`config.mk`:
```
export PLATFORM = asap7
export DESIGN_NAME = dm_chunk_scheduler
export DESIGN_NICKNAME = d
export VERILOG_FILES = /design/src/rtl/dm_chunk_scheduler.sv
export SDC_FILE = /design/constraint.sdc
export NUM_CORES = 1
export LEC_CHECK = 0
export ABC_CLOCK_PERIOD_IN_PS = 1350
export BUFFER_PORTS_ARGS = -buffer_cell BUFx2_ASAP7_75t_R
export CORE_UTILIZATION = 55
export CORNER = TC
export DETAILED_ROUTE_END_ITERATION = 16
export PLACE_DENSITY = 0.81
export REMOVE_ABC_BUFFERS = 1
export SLEW_MARGIN = 20
export SYNTH_ARGS = -nofsm -noshare
export SYNTH_HDL_FRONTEND = slang
export SYNTH_SLANG_ARGS = --single-unit
```
`constraint.sdc`:
```
# times in ps, capacitances in fF
create_clock -name clk -period 1350 [get_ports clk]
set_input_delay 67.5 -clock clk [delete_from_list [all_inputs] [get_ports clk]]
set_output_delay 67.5 -clock clk [all_outputs]
set_load 0.5 [all_outputs]
```
`src/rtl/dm_chunk_scheduler.sv`:
```
// dm_chunk_scheduler
// ------------------
// Sequences data_mover_bram for transfers longer than one BRAM run. A job of
// i_total_cnt words is split into chunks of at most CHUNK words. Each chunk
// gets one o_dm_run pulse with its length on o_dm_num_cnt. The scheduler waits
// for the mover to go idle before a run and for its done pulse after a run.
// A per-chunk watchdog, a level abort and a single completion pulse are provided.
//
// Ports:
//   clk           system clock, rising edge
//   reset         asynchronous active-high reset
//   i_start       start request, accepted only while idle
//   i_total_cnt   total words, sampled with an accepted i_start
//   i_abort       level; stop issuing further chunks
//   i_dm_idle     mover o_idle
//   i_dm_done     mover o_done (1-cycle pulse)
//   o_dm_run      1-cycle run pulse to the mover
//   o_dm_num_cnt  chunk length to the mover
//   o_idle        scheduler idle
//   o_busy        job in progress (WAIT_IDLE / ISSUE / WAIT_DONE)
//   o_done        1-cycle job completion pulse
//   o_err         sticky watchdog timeout flag
//   o_aborted     sticky abort flag
//   o_chunk_idx   chunks completed in the current job
//   o_remaining   words not yet moved
module dm_chunk_scheduler #(
    parameter int CNT_BIT = 31,
    parameter int AWIDTH  = 12,
    parameter int CHUNK   = 3840,
    parameter int TO_BIT  = 16
) (
    input  logic               clk,
    input  logic               reset,
    input  logic               i_start,
    input  logic [CNT_BIT-1:0] i_total_cnt,
    input  logic               i_abort,
    input  logic               i_dm_idle,
    input  logic               i_dm_done,
    output logic               o_dm_run,
    output logic [AWIDTH-1:0]  o_dm_num_cnt,
    output logic               o_idle,
    output logic               o_busy,
    output logic               o_done,
    output logic               o_err,
    output logic               o_aborted,
    output logic [CNT_BIT-1:0] o_chunk_idx,
    output logic [CNT_BIT-1:0] o_remaining
);

    typedef enum logic [2:0] {
        IDLE,
        WAIT_IDLE,
        ISSUE,
        WAIT_DONE,
        DONE
    } state_t;

    localparam logic [CNT_BIT-1:0] LP_CHUNK = CNT_BIT'(CHUNK);

    state_t             r_state;
    logic [CNT_BIT-1:0] r_remaining;
    logic [CNT_BIT-1:0] r_chunk_idx;
    logic [AWIDTH-1:0]  r_num_cnt;
    logic               r_err;
    logic               r_aborted;
    logic [TO_BIT-1:0]  r_wd;

    state_t             w_state_nx;
    logic [CNT_BIT-1:0] w_remaining_nx;
    logic [CNT_BIT-1:0] w_chunk_idx_nx;
    logic [AWIDTH-1:0]  w_num_cnt_nx;
    logic               w_err_nx;
    logic               w_aborted_nx;
    logic [TO_BIT-1:0]  w_wd_nx;

    logic [CNT_BIT-1:0] w_rem_after;
    logic [TO_BIT-1:0]  w_wd_inc;

    // A chunk never exceeds the remaining count, so this cannot underflow.
    assign w_rem_after = r_remaining - CNT_BIT'(r_num_cnt);
    assign w_wd_inc    = r_wd + TO_BIT'(1);

    always_ff @(posedge clk or posedge reset) begin
        if (reset) begin
            r_state     <= IDLE;
            r_remaining <= '0;
            r_chunk_idx <= '0;
            r_num_cnt   <= '0;
            r_err       <= 1'b0;
            r_aborted   <= 1'b0;
            r_wd        <= '0;
        end else begin
            r_state     <= w_state_nx;
            r_remaining <= w_remaining_nx;
            r_chunk_idx <= w_chunk_idx_nx;
            r_num_cnt   <= w_num_cnt_nx;
            r_err       <= w_err_nx;
            r_aborted   <= w_aborted_nx;
            r_wd        <= w_wd_nx;
        end
    end

    always_comb begin
        w_state_nx     = r_state;
        w_remaining_nx = r_remaining;
        w_chunk_idx_nx = r_chunk_idx;
        w_num_cnt_nx   = r_num_cnt;
        w_err_nx       = r_err;
        w_aborted_nx   = r_aborted;
        w_wd_nx        = r_wd;

        case (r_state)
            IDLE: begin
                if (i_start) begin
                    w_remaining_nx = i_total_cnt;
                    w_chunk_idx_nx = '0;
                    w_err_nx       = 1'b0;
                    w_aborted_nx   = 1'b0;
                    w_state_nx     = (i_total_cnt == '0) ? DONE : WAIT_IDLE;
                end
            end

            WAIT_IDLE: begin
                if (i_abort) begin
                    w_aborted_nx = 1'b1;
                    w_state_nx   = DONE;
                end else if (i_dm_idle) begin
                    // CHUNK < 2^AWIDTH, so the truncation is lossless.
                    w_num_cnt_nx = AWIDTH'((r_remaining < LP_CHUNK) ? r_remaining : LP_CHUNK);
                    w_state_nx   = ISSUE;
                end
            end

            ISSUE: begin
                w_wd_nx    = '0;
                w_state_nx = WAIT_DONE;
            end

            WAIT_DONE: begin
                w_wd_nx = w_wd_inc;
                // Done beats a simultaneous timeout; abort only acts once the
                // in-flight chunk has completed.
                if (i_dm_done) begin
                    w_remaining_nx = w_rem_after;
                    w_chunk_idx_nx = r_chunk_idx + CNT_BIT'(1);
                    if (w_rem_after == '0) begin
                        w_state_nx = DONE;
                    end else if (i_abort) begin
                        w_aborted_nx = 1'b1;
                        w_state_nx   = DONE;
                    end else begin
                        w_state_nx = WAIT_IDLE;
                    end
                end else if (w_wd_inc == '1) begin
                    w_err_nx   = 1'b1;
                    w_state_nx = DONE;
                end
            end

            DONE: begin
                w_state_nx = IDLE;
            end

            default: begin
                w_state_nx = IDLE;
            end
        endcase
    end

    assign o_dm_run     = (r_state == ISSUE);
    assign o_idle       = (r_state == IDLE);
    assign o_busy       = (r_state == WAIT_IDLE) || (r_state == ISSUE) || (r_state == WAIT_DONE);
    assign o_done       = (r_state == DONE);
    assign o_dm_num_cnt = r_num_cnt;
    assign o_err        = r_err;
    assign o_aborted    = r_aborted;
    assign o_chunk_idx  = r_chunk_idx;
    assign o_remaining  = r_remaining;

endmodule

```
==> Yosys cells after proc, flatten, opt, wreduce, memory -nomap -nowiden <==
Index checks and enable logic that the tools add are counted.
{ "op_classes": {"n_addsub": 3, "mul": 0, "n_div": 0, "n_lt_le_gt_ge": 1, "eq_ne": 12, "shift": 0, "muxes": 25, "bitwise_logic": 1, "n_reduce_logical": 13} }
{ "op_table": {"columns": ["op", "count"], "rows": [
  ["31-bit 2-to-1 mux", 4],
  ["31-bit case mux with 2 select lines", 2],
  ["31-bit logical NOT", 2],
  ["16-bit case mux with 2 select lines", 1],
  ["31-bit by 1-bit adder with 31-bit output (second input constant)", 1],
  ["31-bit by 12-bit < comparator with 1-bit output (second input constant)", 1],
  ["31-bit by 12-bit subtractor with 31-bit output", 1],
  ["3-bit 2-to-1 mux", 8],
  ["16-bit by 1-bit adder with 16-bit output (second input constant)", 1],
  ["16-bit equality test (second input constant)", 1],
  ["12-bit 2-to-1 mux", 1],
  ["3-bit case mux with 4 select lines", 1],
  ["2-bit != test (second input constant)", 5],
  ["3-bit AND reduction", 3],
  ["4-bit AND reduction", 2],
  ["3-bit by 2-bit equality test with 1-bit output (second input constant)", 2],
  ["1-bit 2-to-1 mux", 6],
  ["3-bit != test (second input constant)", 2],
  ["2-bit nonzero test", 2],
  ["3-bit by 1-bit equality test with 1-bit output (second input constant)", 1],
  ["3-bit equality test (second input constant)", 1],
  ["3-bit logical NOT", 1],
  ["1-bit case mux with 3 select lines", 1],
  ["3-bit nonzero test", 1],
  ["other kinds (3)", 4]
]} }
{ "word_totals": {"regBits": 95, "latch_bits": 0, "ram_bits": 0, "mem_bits_ro": 0, "input_bits": 37, "out_inout_bits": 80, "word_cells": 62, "mem_count": 0} }

==> Longest topological paths before layout <==
Gate-level depths: netlist of run 1.
{ "logic_depth": {"depth_word": 5, "mapped_depth": 14, "depth_no_buf": 13} }

==> Least setup slack after synthesis of run 1 <==
No wires, ideal clock.
{ "synth_path": {"kind": "flip-flop to flip-flop", "startpoint": "reg r_state[0]", "endpoint": "reg r_chunk_idx[30], in the netlist o_chunk_idx[30]", "setup_ps": 18.5, "t_arrival_ps": 470.6, "slack_ps": 860.9, "stages_incl_launch_ff": 14, "path_cell_list": "DFFASRHQNx1 > BUFx3 > INVx2 > AND4x1 > OA211x2 > NAND2x2 > OR5x1 > BUFx3 > OR4x1 > OR3x1 > OR3x1 > OR2x2 > XNOR2x1 > AND2x4"} }
{ "synth_via": {"elab_chain_len": 3, "word_cells_on_any_way": 7} }
{ "synth_rtl": {"columns": ["element", "line_no", "text"], "rows": [
  ["from (decl)", "60", "state_t r_state;"],
  ["from (signal assigned)", "93", "r_state <= w_state_nx;"],
  ["3-bit by 2-bit equality test with 1-bit output or 3-bit logical NOT (tied branches)", "112", "case (r_state)"],
  ["2-bit != test (no line) or 2-bit nonzero test (tied branches)", null, null],
  ["3-bit AND reduction (no line)", null, null],
  ["to (signal assigned)", "95", "r_chunk_idx <= w_chunk_idx_nx;"],
  ["to (decl)", "62", "logic [CNT_BIT-1:0] r_chunk_idx;"]
]} }
Several ways; a longest one is shown, not always the timed one.
A chain may end at the register's enable or synchronous reset.

==> Final worst setup path of run 1 <==
Ends and elaborated chain as after synthesis.

==> reports/metrics.csv, run 1 <==
metric,value,unit
status,"complete, no violations",
cts_hold_buf,0,
avgSynthCellArea,0.1320,um2
cts_tree,built,
finalSetupViolations,0,
grt_pass1_wl,3.320,mm
die_area,231.3,um2
slew_violations,0,
gr-total-overflow,0,
layout-drive-gt1-share,30.99,%
cts_resized,0,
drtPass1Iterations,4,
drc,0,
clock_latency,68,ps
fin_area,111.0,um2
period_minus_slack,573.8,ps
crit_slowest_cell,DFFASRHQNx1,
synth_fa_ha_area_share,0.4861,%
synth-async-reset-ratio,100.0,%
max_cap_viol_count,0,
port_buffers,116,
dp_hpwl,1.610,mm
ctsRootBufferMaster,BUFx4,
rsz0062_at_grt,false,
synth_compound_area_share,22.03,%
synth_most_common_cell,INVx1,
synth_largest_area_cell,DFFASRHQNx1,
vias,7554,
arrival,625,ps
rows,48,
reg2reg_slack,776,ps
whs,16.27,ps
clock_skew,6.465,ps
tns,0,ps
ir_worst_vdd,0.0009439,V
fin_crit_sh,42.50,%
regArea,36.01,um2
dp_slack,784.0,ps
top_layer_used,M5,
synthTopCellsByArea,"DFFASRHQNx1 38%, XNOR2x2 7.4%, NAND2x1 5.5%",
grt_usage,11.06,%
wirelength_m2,768,um
clock.fmax,1743,MHz
detail-route-antenna-nets,0,
ys_dominant_reg_cell,DFFASRHQNx1,
synthTopCellsByCount,"109 x INVx1, 95 x DFFASRHQNx1, 60 x NAND2x1",
multi_input_area,52.52,um2
n_fill_cell,962,
netlist_area,95.98,um2
cts_setup_buffers,0,
drt-initial-drc-count,204,
core-area,170.8,um2
synth.ff_latch_count,95,
finalHoldViolCount,0,
critical_path_peak_fanout,18,
critPathTopFamily,simple AND/OR/NAND/NOR gates,
setup_ws,776.2,ps
slowest_delay,100,ps
synth_top_cell_area_share,37.52,%
area_growth,15.68,%
cts.sinks,95,
gp_congestion,0.5935,
p_per_area,3336,nW/um2
worstSetupEndpointType,flip-flop,
die_y,15.21,um
leakage,0.08216,uW
worst_slew_pin_slew,220.3,ps
ctsHtreeMaxLevel,3,
yosys.area_share.xor_xnor,8.036,%
dieWidth,15.21,um
vias_per_cell,7.413,
slew_headroom,31.17,%
finalNonFillerCells,1019,
cts.clk_slew.worst_paths,29,ps
routedWlPerCell,2.053,um
grt_max_degree,49,
crit_buf_inv,1,
synth_warnings,1,
grt_pass1_vias,6778,
numCtsBuffers,9,
nNetsFinal,956,
synth_comb_area_leader,simple AND/OR/NAND/NOR gates,
worst_path_most_repeated_cell,OR3x1,
cp.required,1401,ps
synth_cells,727,
yosysSeqAreaShare,37.52,%
hold_path.class,in -> async,
initial_utilization,56.21,%
pin_count,117,
synthSimpleGateAreaFrac,24.17,%
totalWireLength,2.092,mm
diodes,0,
cts_buffer_depth,2,
wl_m4,269,um
post-place-cells,1003,
cp-start-kind,flip-flop,
worstPathCellList,INVx2 > AND4x1 > OA211x2 > NAND2x2 > OR5x1 > OR4x1 > OR3x1 > OR3x1 > OR2x2 > XNOR2x1 > AND2x4,
place_area,109.1,um2
crit_type,reg -> reg,
ys_types,38,
m3_length,1.000,mm
## worst paths after layout
kind,end,from,cells after the start
worst max-delay path,o_chunk_idx[30],r_state[0],11
max in group asynchronous,o_chunk_idx[5],reset,3
worst min-delay path,r_wd[14],reset,2
worst min register to register,o_remaining[21],o_remaining[21],1
min in group clk,o_remaining[14],i_total_cnt[14],3
worst max register to register,o_chunk_idx[30],r_state[0],11
## stage by stage
stage | total power (uW) | util (%)
2_1_floorplan | 275.6 | -
3_3_place_gp | 319.6 | 63.87
3_5_place_dp | 320.8 | 63.87
4_1_cts | 369.8 | 65.02
5_1_grt | 384.8 | 65.02
6_report | 370.4 | 65.02
## cells in the final DEF, fill, tap and decap left out, types with 2 or more instances in the layout
| cell type | count |
|---|---|
| AND2x2 | 41 |
| AND2x4 | 2 |
| AND3x1 | 51 |
| AND4x1 | 10 |
| AND5x1 | 8 |
| AO21x1 | 45 |
| AO221x1 | 2 |
| AO22x1 | 21 |
| AO32x1 | 16 |
| AOI21x1 | 29 |
| AOI22x1 | 8 |
| BUFx2 | 116 |
| BUFx3 | 3 |
| BUFx4 | 9 |
| DFFASRHQNx1 | 95 |
| INVx1 | 108 |
| INVx3 | 2 |
| INVx4 | 2 |
| MAJx2 | 2 |
| NAND2x1 | 60 |
| NOR2x1 | 4 |
| NOR3x1 | 2 |
| OA211x2 | 31 |
| OA21x2 | 10 |
| OAI21x1 | 20 |
| OR2x2 | 12 |
| OR3x1 | 29 |
| OR4x1 | 25 |
| OR5x1 | 6 |
| TIEHIx1 | 95 |
| XNOR2x2 | 44 |
| XOR2x2 | 3 |
## layout make-up
cell class / count / area share [%]
multi-input cells: 488 / 47.30
flip-flops and latches: 95 / 32.44
repair buffers: 119 / 7.853
inverters: 110 / 4.373
tie cells: 95 / 3.743
well taps: 96 / 2.521
clock buffers: 11 / 1.169
clock inverters: 5 / 0.6041
## power breakdown
| group | switching (uW) | internal (uW) |
|---|---|---|
| Combinational | 104 | 95.1 |
| Clock | 30.3 | 19.7 |
| Sequential | 31.5 | 90.1 |
| Total | 165 | 205 |
## cell families (layout without fill, tap and decap cells)
family,after synthesis,count (layout)
xor gates and xnor gates,48,48
DFF,95,95
other,1,95
AOI/OAI and AO/OA,186,186
and+or+nand+nor,251,251
adders and majority gates,3,3
buffers and inverters,143,245
## flip-flops by register name, indices dropped and copies added (netlist names)
name / cells
o_dm_num_cnt: 12
o_err: 1
o_aborted: 1
o_remaining: 31
r_state: 3
r_wd: 16
o_chunk_idx: 31
## layer usage
metal / track usage, % / vias up
M5: 2.717 / 0
M4: 3.040 / 61
M6: 0 / 0
M3: 21.63 / 545
M2: 26.82 / 4141
M7: 0 / -
M1: - / 2807
Note: power is estimated with default switching activity, not from simulation.
==> run 2, diff against run 1 <==
- ABC_CLOCK_PERIOD_IN_PS: 1350 -> 580
- clock period: 1350 -> 580 ps (I/O delays scaled with it)
==> reports/metrics.csv, run 2 (synthesis gave the netlist of run 1 again) <==
metric,value,unit,change
status,"complete, no violations",,
crit_buf_inv,0,,-1
n_fill_cell,921,,-4.3%
cts.clk_slew.worst_paths,29,ps,about the same
grt_pass1_wl,3.406,mm,+2.6%
ctsHtreeMaxLevel,3,,unchanged
slowest_delay,93,ps,-8 ps
diodes,0,,unchanged
swShare,44.53,%,-0.14 points
multi_input_area,52.52,um2,unchanged
cts_setup_buffers,0,,unchanged
grt_max_degree,71,,+45%
detail-route-antenna-nets,0,,unchanged
whs_path_depth,4,,
nNetsFinal,980,,+2.5%
ir_worst_vdd,0.002070,V,+120%
vias,7812,,+3.4%
layout_commonest_cell,BUFx2,,
initial_utilization,56.21,%,unchanged
crit_slowest_cell,DFFASRHQNx1,,
slew_headroom,31.15,%,about the same
crit_type,reg -> reg,,
clkPwrFrac,12.9,%,-0.6 points
finalSetupViolations,0,,unchanged
clock_skew,5.937,ps,-0.5283 ps
totalWireLength,2.136,mm,+2.1%
hold_end,o_remaining[12],,
internal_power,481.0,uW,+130%
cts_buffer_depth,2,,unchanged
regArea,36.01,um2,unchanged
worstSetupEndpointType,flip-flop,,
dieWidth,15.21,um,unchanged
port_buffers,116,,unchanged
cts_tree,built,,
tns,0,ps,unchanged
switchingPower,386.3,uW,+130%
fin_crit_sh,87.93,%,+45 points
drc,0,,unchanged
rsz0062_at_grt,false,,
grt_usage,11.36,%,+0.31 points
p_seq_share,32.4,%,-0.4 points
min-delay-start,i_total_cnt[12],,
numCtsBuffers,9,,unchanged
ctsRootBufferMaster,BUFx4,,
reg2reg_from,r_state[2],,
p_per_area,7710,nW/um2,+130%
core-area,170.8,um2,unchanged
slew_violations,0,,unchanged
die_y,15.21,um,unchanged
layout_common_cells,"137 x BUFx2, 108 x INVx1, 95 x DFFASRHQNx1, 95 x TIEHIx1, 60 x NAND2x1",,
worstPathCellList,AND3x1 > AND2x4 > OA211x2 > NAND2x2 > OR5x1 > OR4x1 > OR3x1 > OR3x1 > OR2x2 > XNOR2x1 > AND2x4,,
routedWlPerCell,2.050,um,-0.15%
critPathTopFamily,simple AND/OR/NAND/NOR gates,,
area_growth,17.21,%,
hold_path.class,in -> reg,,
die_area,231.3,um2,unchanged
cp-start-kind,flip-flop,,
cts.sinks,95,,unchanged
r2r_end,o_chunk_idx[30],,
finalHoldViolCount,0,,unchanged
r2r_cells,11,,unchanged
period_minus_slack,510.0,ps,-63.83 ps
clock.fmax,1961,MHz,+13%
leakage,0.08386,uW,+2.1%
rows,48,,unchanged
max_cap_viol_count,0,,unchanged
dp_hpwl,1.626,mm,+1.0%
arrival,559,ps,-66 ps
gr-total-overflow,0,,unchanged
vias_per_cell,7.497,,+1.1%
clock_latency,67,ps,about the same
drtPass1Iterations,4,,unchanged
pwr-share-comb,54.7,%,+1.0 points
critical_path_peak_fanout,10,,-8
power,867.4,uW,+130%
gp_congestion,0.5906,,-0.49%
worst_slew_pin_slew,220.3,ps,+0.06086 ps
layout-drive-gt1-share,32.66,%,+1.7 points
pin_count,117,,unchanged
drt-initial-drc-count,185,,-9.3%
cp.required,629,ps,-772 ps
reg2reg_slack,70,ps,-706 ps
grt_pass1_vias,6857,,+1.2%
-- run 2: cell count changes in the layout (fill, tap and decap cells not counted) --
cell,before,now
CKINVDCx5p33,1,0
BUFx2,116,137
BUFx3,3,6
INVx4,2,1
INVx5,1,0
INVx6,0,1
INVx3,2,3
-- run 2: timing repair --
item | CTS | global route
hold endpoints to repair | 10 | 13
setup endpoints to repair | 0 | 0
resized for setup | 0 | 0
hold buffers | 8 | 13
-- run 2: worst max-delay path by stage --
stage                     startpoint  slack [ps]               to  cells after the start
after floorplan           r_state[0]          52  o_chunk_idx[30]                     11
after global placement    r_state[2]          85  o_chunk_idx[30]                     11
after detailed placement  r_state[2]          79  o_chunk_idx[30]                     11
after CTS                 r_state[2]          75  o_chunk_idx[30]                     11
after global routing      r_state[2]          58  o_chunk_idx[30]                     11
final                     r_state[2]          70  o_chunk_idx[30]                     11
-- run 2: metal layers --
layer | global-route usage, % | wire (um) | part of all wire [%]
M2 | 27.03 | 745 | 35
M3 | 22.00 | 1011 | 47
M4 | 3.521 | 309 | 14
M5 | 3.253 | 69 | 3.2
M6 | 0 | 0 | 0
M7 | 0 | 0 | 0
-- run 2: worst register-to-register path, stage by stage (launching register included) --
cell and delay (ps):
DFFASRHQNx1 93, AND3x1 58, AND2x4 35, OA211x2 39, NAND2x2 20, OR5x1 53, OR4x1 47, OR3x1 43
OR3x1 41, OR2x2 31, XNOR2x1 14, AND2x4 21
-- run 2: through the flow --
step / utilization, % / cell area [um2] / cells / worst slack [ps] / hold slack (ps)
floorplan: - / 97.51 / 788 / 52.47 / 37.93
global placement: 64.02 / 109.3 / 1006 / 85.08 / 59.35
detailed placement: 64.02 / 109.3 / 1006 / 78.79 / 59.29
CTS: 65.33 / 111.6 / 1029 / 74.78 / 0.2103
global route: 65.88 / 112.5 / 1042 / 58.07 / 0.04179
finish: 65.88 / 112.5 / 1042 / 70.02 / 2.581
-- run 2: power groups by stage --
stage	clock network [uW]	registers [uW]	logic, uW
2_1_floorplan	0	276	366
3_3_place_gp	0	284	467
3_5_place_dp	0	284	469
4_1_cts	113	280	471
5_1_grt	119	285	499
6_report	112	281	475
-- run 2: cell type report --
type | count | area share, %
multi-input combinational | 488 | 46.68
inverter | 110 | 4.316
sequential | 95 | 32.01
clock buffer | 11 | 1.153
timing repair buffer | 143 | 9.344
tap | 96 | 2.488
tie | 95 | 3.694
clock inverter | 4 | 0.3110
==> run 3, diff against run 2 <==
- CORE_ASPECT_RATIO: default -> 1.25
- GPL_TIMING_DRIVEN: default -> 0
==> reports/metrics.csv, run 3 (synthesis gave the netlist of run 1 again) <==
metric,value,unit,change
multi_input_area,52.52,um2,unchanged
die_y,16.77,um,+10%
worstSetupEndpointType,flip-flop,,
grt_use_m4,3.024,%,-0.50 points
whs_path_depth,4,,unchanged
regArea,36.01,um2,unchanged
grt_pass1_wl,3.330,mm,-2.2%
status,"complete, no violations",,
cts_buffer_depth,2,,unchanged
vias_per_cell,7.158,,-4.5%
grt_use_m3,24.57,%,+2.6 points
min-delay-start,i_total_cnt[6],,
gp_congestion,0.5645,,-4.4%
cts.clk_slew.worst_paths,28,ps,about the same
vias,7630,,-2.3%
area_growth,19.93,%,
crit_slowest_cell,DFFASRHQNx1,,
reg2reg_from,r_state[2],,
routedWlPerCell,2.003,um,-2.3%
diodes,0,,unchanged
cts.sinks,95,,unchanged
period_minus_slack,549.8,ps,+39.80 ps
rsz0062_at_grt,false,,
crit_cells,11,,unchanged
dp_hpwl,1.648,mm,+1.3%
rows,54,,+13%
wirelength_m2,704,um,-5.5%
drc,0,,unchanged
port_buffers,116,,unchanged
core-area,171.6,um2,+0.51%
layout_common_cells,"143 x BUFx2, 108 x INVx1, 95 x DFFASRHQNx1, 95 x TIEHIx1, 60 x NAND2x1",,
wl_m4,231,um,-25%
layout-drive-gt1-share,33.51,%,+0.84 points
ctsHtreeMaxLevel,3,,unchanged
clock_latency,68,ps,about the same
fin_crit_sh,94.79,%,+6.9 points
worst_slew_pin_slew,201.8,ps,-18.52 ps
ctsRootBufferMaster,BUFx4,,
gr-total-overflow,0,,unchanged
finalHoldViolCount,0,,unchanged
critical_path_peak_fanout,10,,unchanged
clock_skew,5.509,ps,-0.4273 ps
numCtsBuffers,9,,unchanged
r2r_cells,11,,unchanged
max_cap_viol_count,0,,unchanged
slew_violations,0,,unchanged
grt_pass1_vias,7013,,+2.3%
n_fill_cell,944,,+2.5%
cp.required,632,ps,+3 ps
detail-route-antenna-nets,0,,unchanged
nNetsFinal,991,,+1.1%
busiest_layer,M3,,
clock.fmax,1819,MHz,-7.2%
initial_utilization,55.92,%,-0.29 points
hold_path.class,in -> reg,,
arrival,602,ps,+42 ps
drtPass1Iterations,4,,unchanged
drt-initial-drc-count,156,,-16%
grt_use_m2,22.70,%,-4.3 points
cp-start-kind,flip-flop,,
power,896.1,uW,+3.3%
die_area,231.7,um2,+0.14%
grt_max_degree,43,,-39%
r2r_end,o_chunk_idx[30],,
cts_tree,built,,
m3_length,1.120,mm,+11%
pin_count,117,,unchanged
slowest_delay,93,ps,about the same
grt_usage,11.06,%,-0.30 points
totalWireLength,2.135,mm,about the same
finalSetupViolations,0,,unchanged
tns,0,ps,unchanged
layout_commonest_cell,BUFx2,,
leakage,0.08788,uW,+4.8%
reg2reg_slack,30,ps,-40 ps
critPathTopFamily,simple AND/OR/NAND/NOR gates,,
hold_end,o_remaining[6],,
p_per_area,7785,nW/um2,+0.97%
slew_headroom,36.94,%,+5.8 points
crit_type,reg -> reg,,
crit_buf_inv,0,,unchanged
worstPathCellList,AND3x1 > AND2x4 > OA211x2 > NAND2x2 > OR5x1 > OR4x1 > OR3x1 > OR3x1 > OR2x2 > XNOR2x1 > AND2x4,,
ir_worst_vdd,0.002110,V,+1.9%
dieWidth,13.82,um,-9.2%
## run 3: report_power, final
group	internal (uW)	switching, uW
sequential	210	71.3
combinational	239	248
clock	59.4	68.4
## run 3: what timing repair did
| action | in CTS | in global routing |
|---|---|---|
| hold buffers | 22 | 4 |
| endpoints found under the setup margin | 0 | 1 |
| gates resized for setup | 0 | 1 |
| setup buffers | 0 | 2 |
| endpoints found under the hold margin | 64 | 4 |
## run 3: through the flow
step | hold slack (ps) | std cells | setup WS, ps | util, % | area, um2
after floorplan | 37.93 | 788 | 52.47 | - | 97.51
after global placement | 60.90 | 1012 | 9.498 | 63.57 | 109.1
after detailed placement | 56.95 | 1022 | 7.283 | 64.65 | 111.0
after CTS | 0.2434 | 1060 | 2.777 | 66.75 | 114.6
after global routing | 0.05346 | 1066 | 15.19 | 67.07 | 115.1
final | 1.743 | 1066 | 30.22 | 67.07 | 115.1
## run 3: worst min-delay path: cells and delay by family
| kind | cells | cell delay, ps |
|---|---|---|
| buf+inv | 1 | 17 |
| compound gates | 2 | 31 |
| simple gates | 1 | 10 |
## run 3: area by class of cell
class	instances	area share [%]
tie cells	95	3.610
repair buffers	154	10.77
multi-input cells	488	45.62
inverters	110	4.243
flip-flops and latches	95	31.29
well taps	108	2.736
clock inverters	2	0.1900
clock buffers	14	1.545
## run 3: layer usage
layer | part of all wire [%] | vias up
M1 | - | 2878
M2 | 33 | 4184
M3 | 52 | 491
M4 | 11 | 77
M5 | 3.7 | 0
M6 | 0 | 0
M7 | 0 | -
## run 3: worst max path at each step
stage | startpoint | endpoint
3_5_place_dp | r_state[0] | o_chunk_idx[30]
4_1_cts | r_state[0] | o_chunk_idx[30]
6_report | r_state[2] | o_chunk_idx[30]
3_3_place_gp | r_state[0] | o_chunk_idx[30]
5_1_grt | r_state[2] | o_chunk_idx[30]
2_1_floorplan | r_state[0] | o_chunk_idx[30]
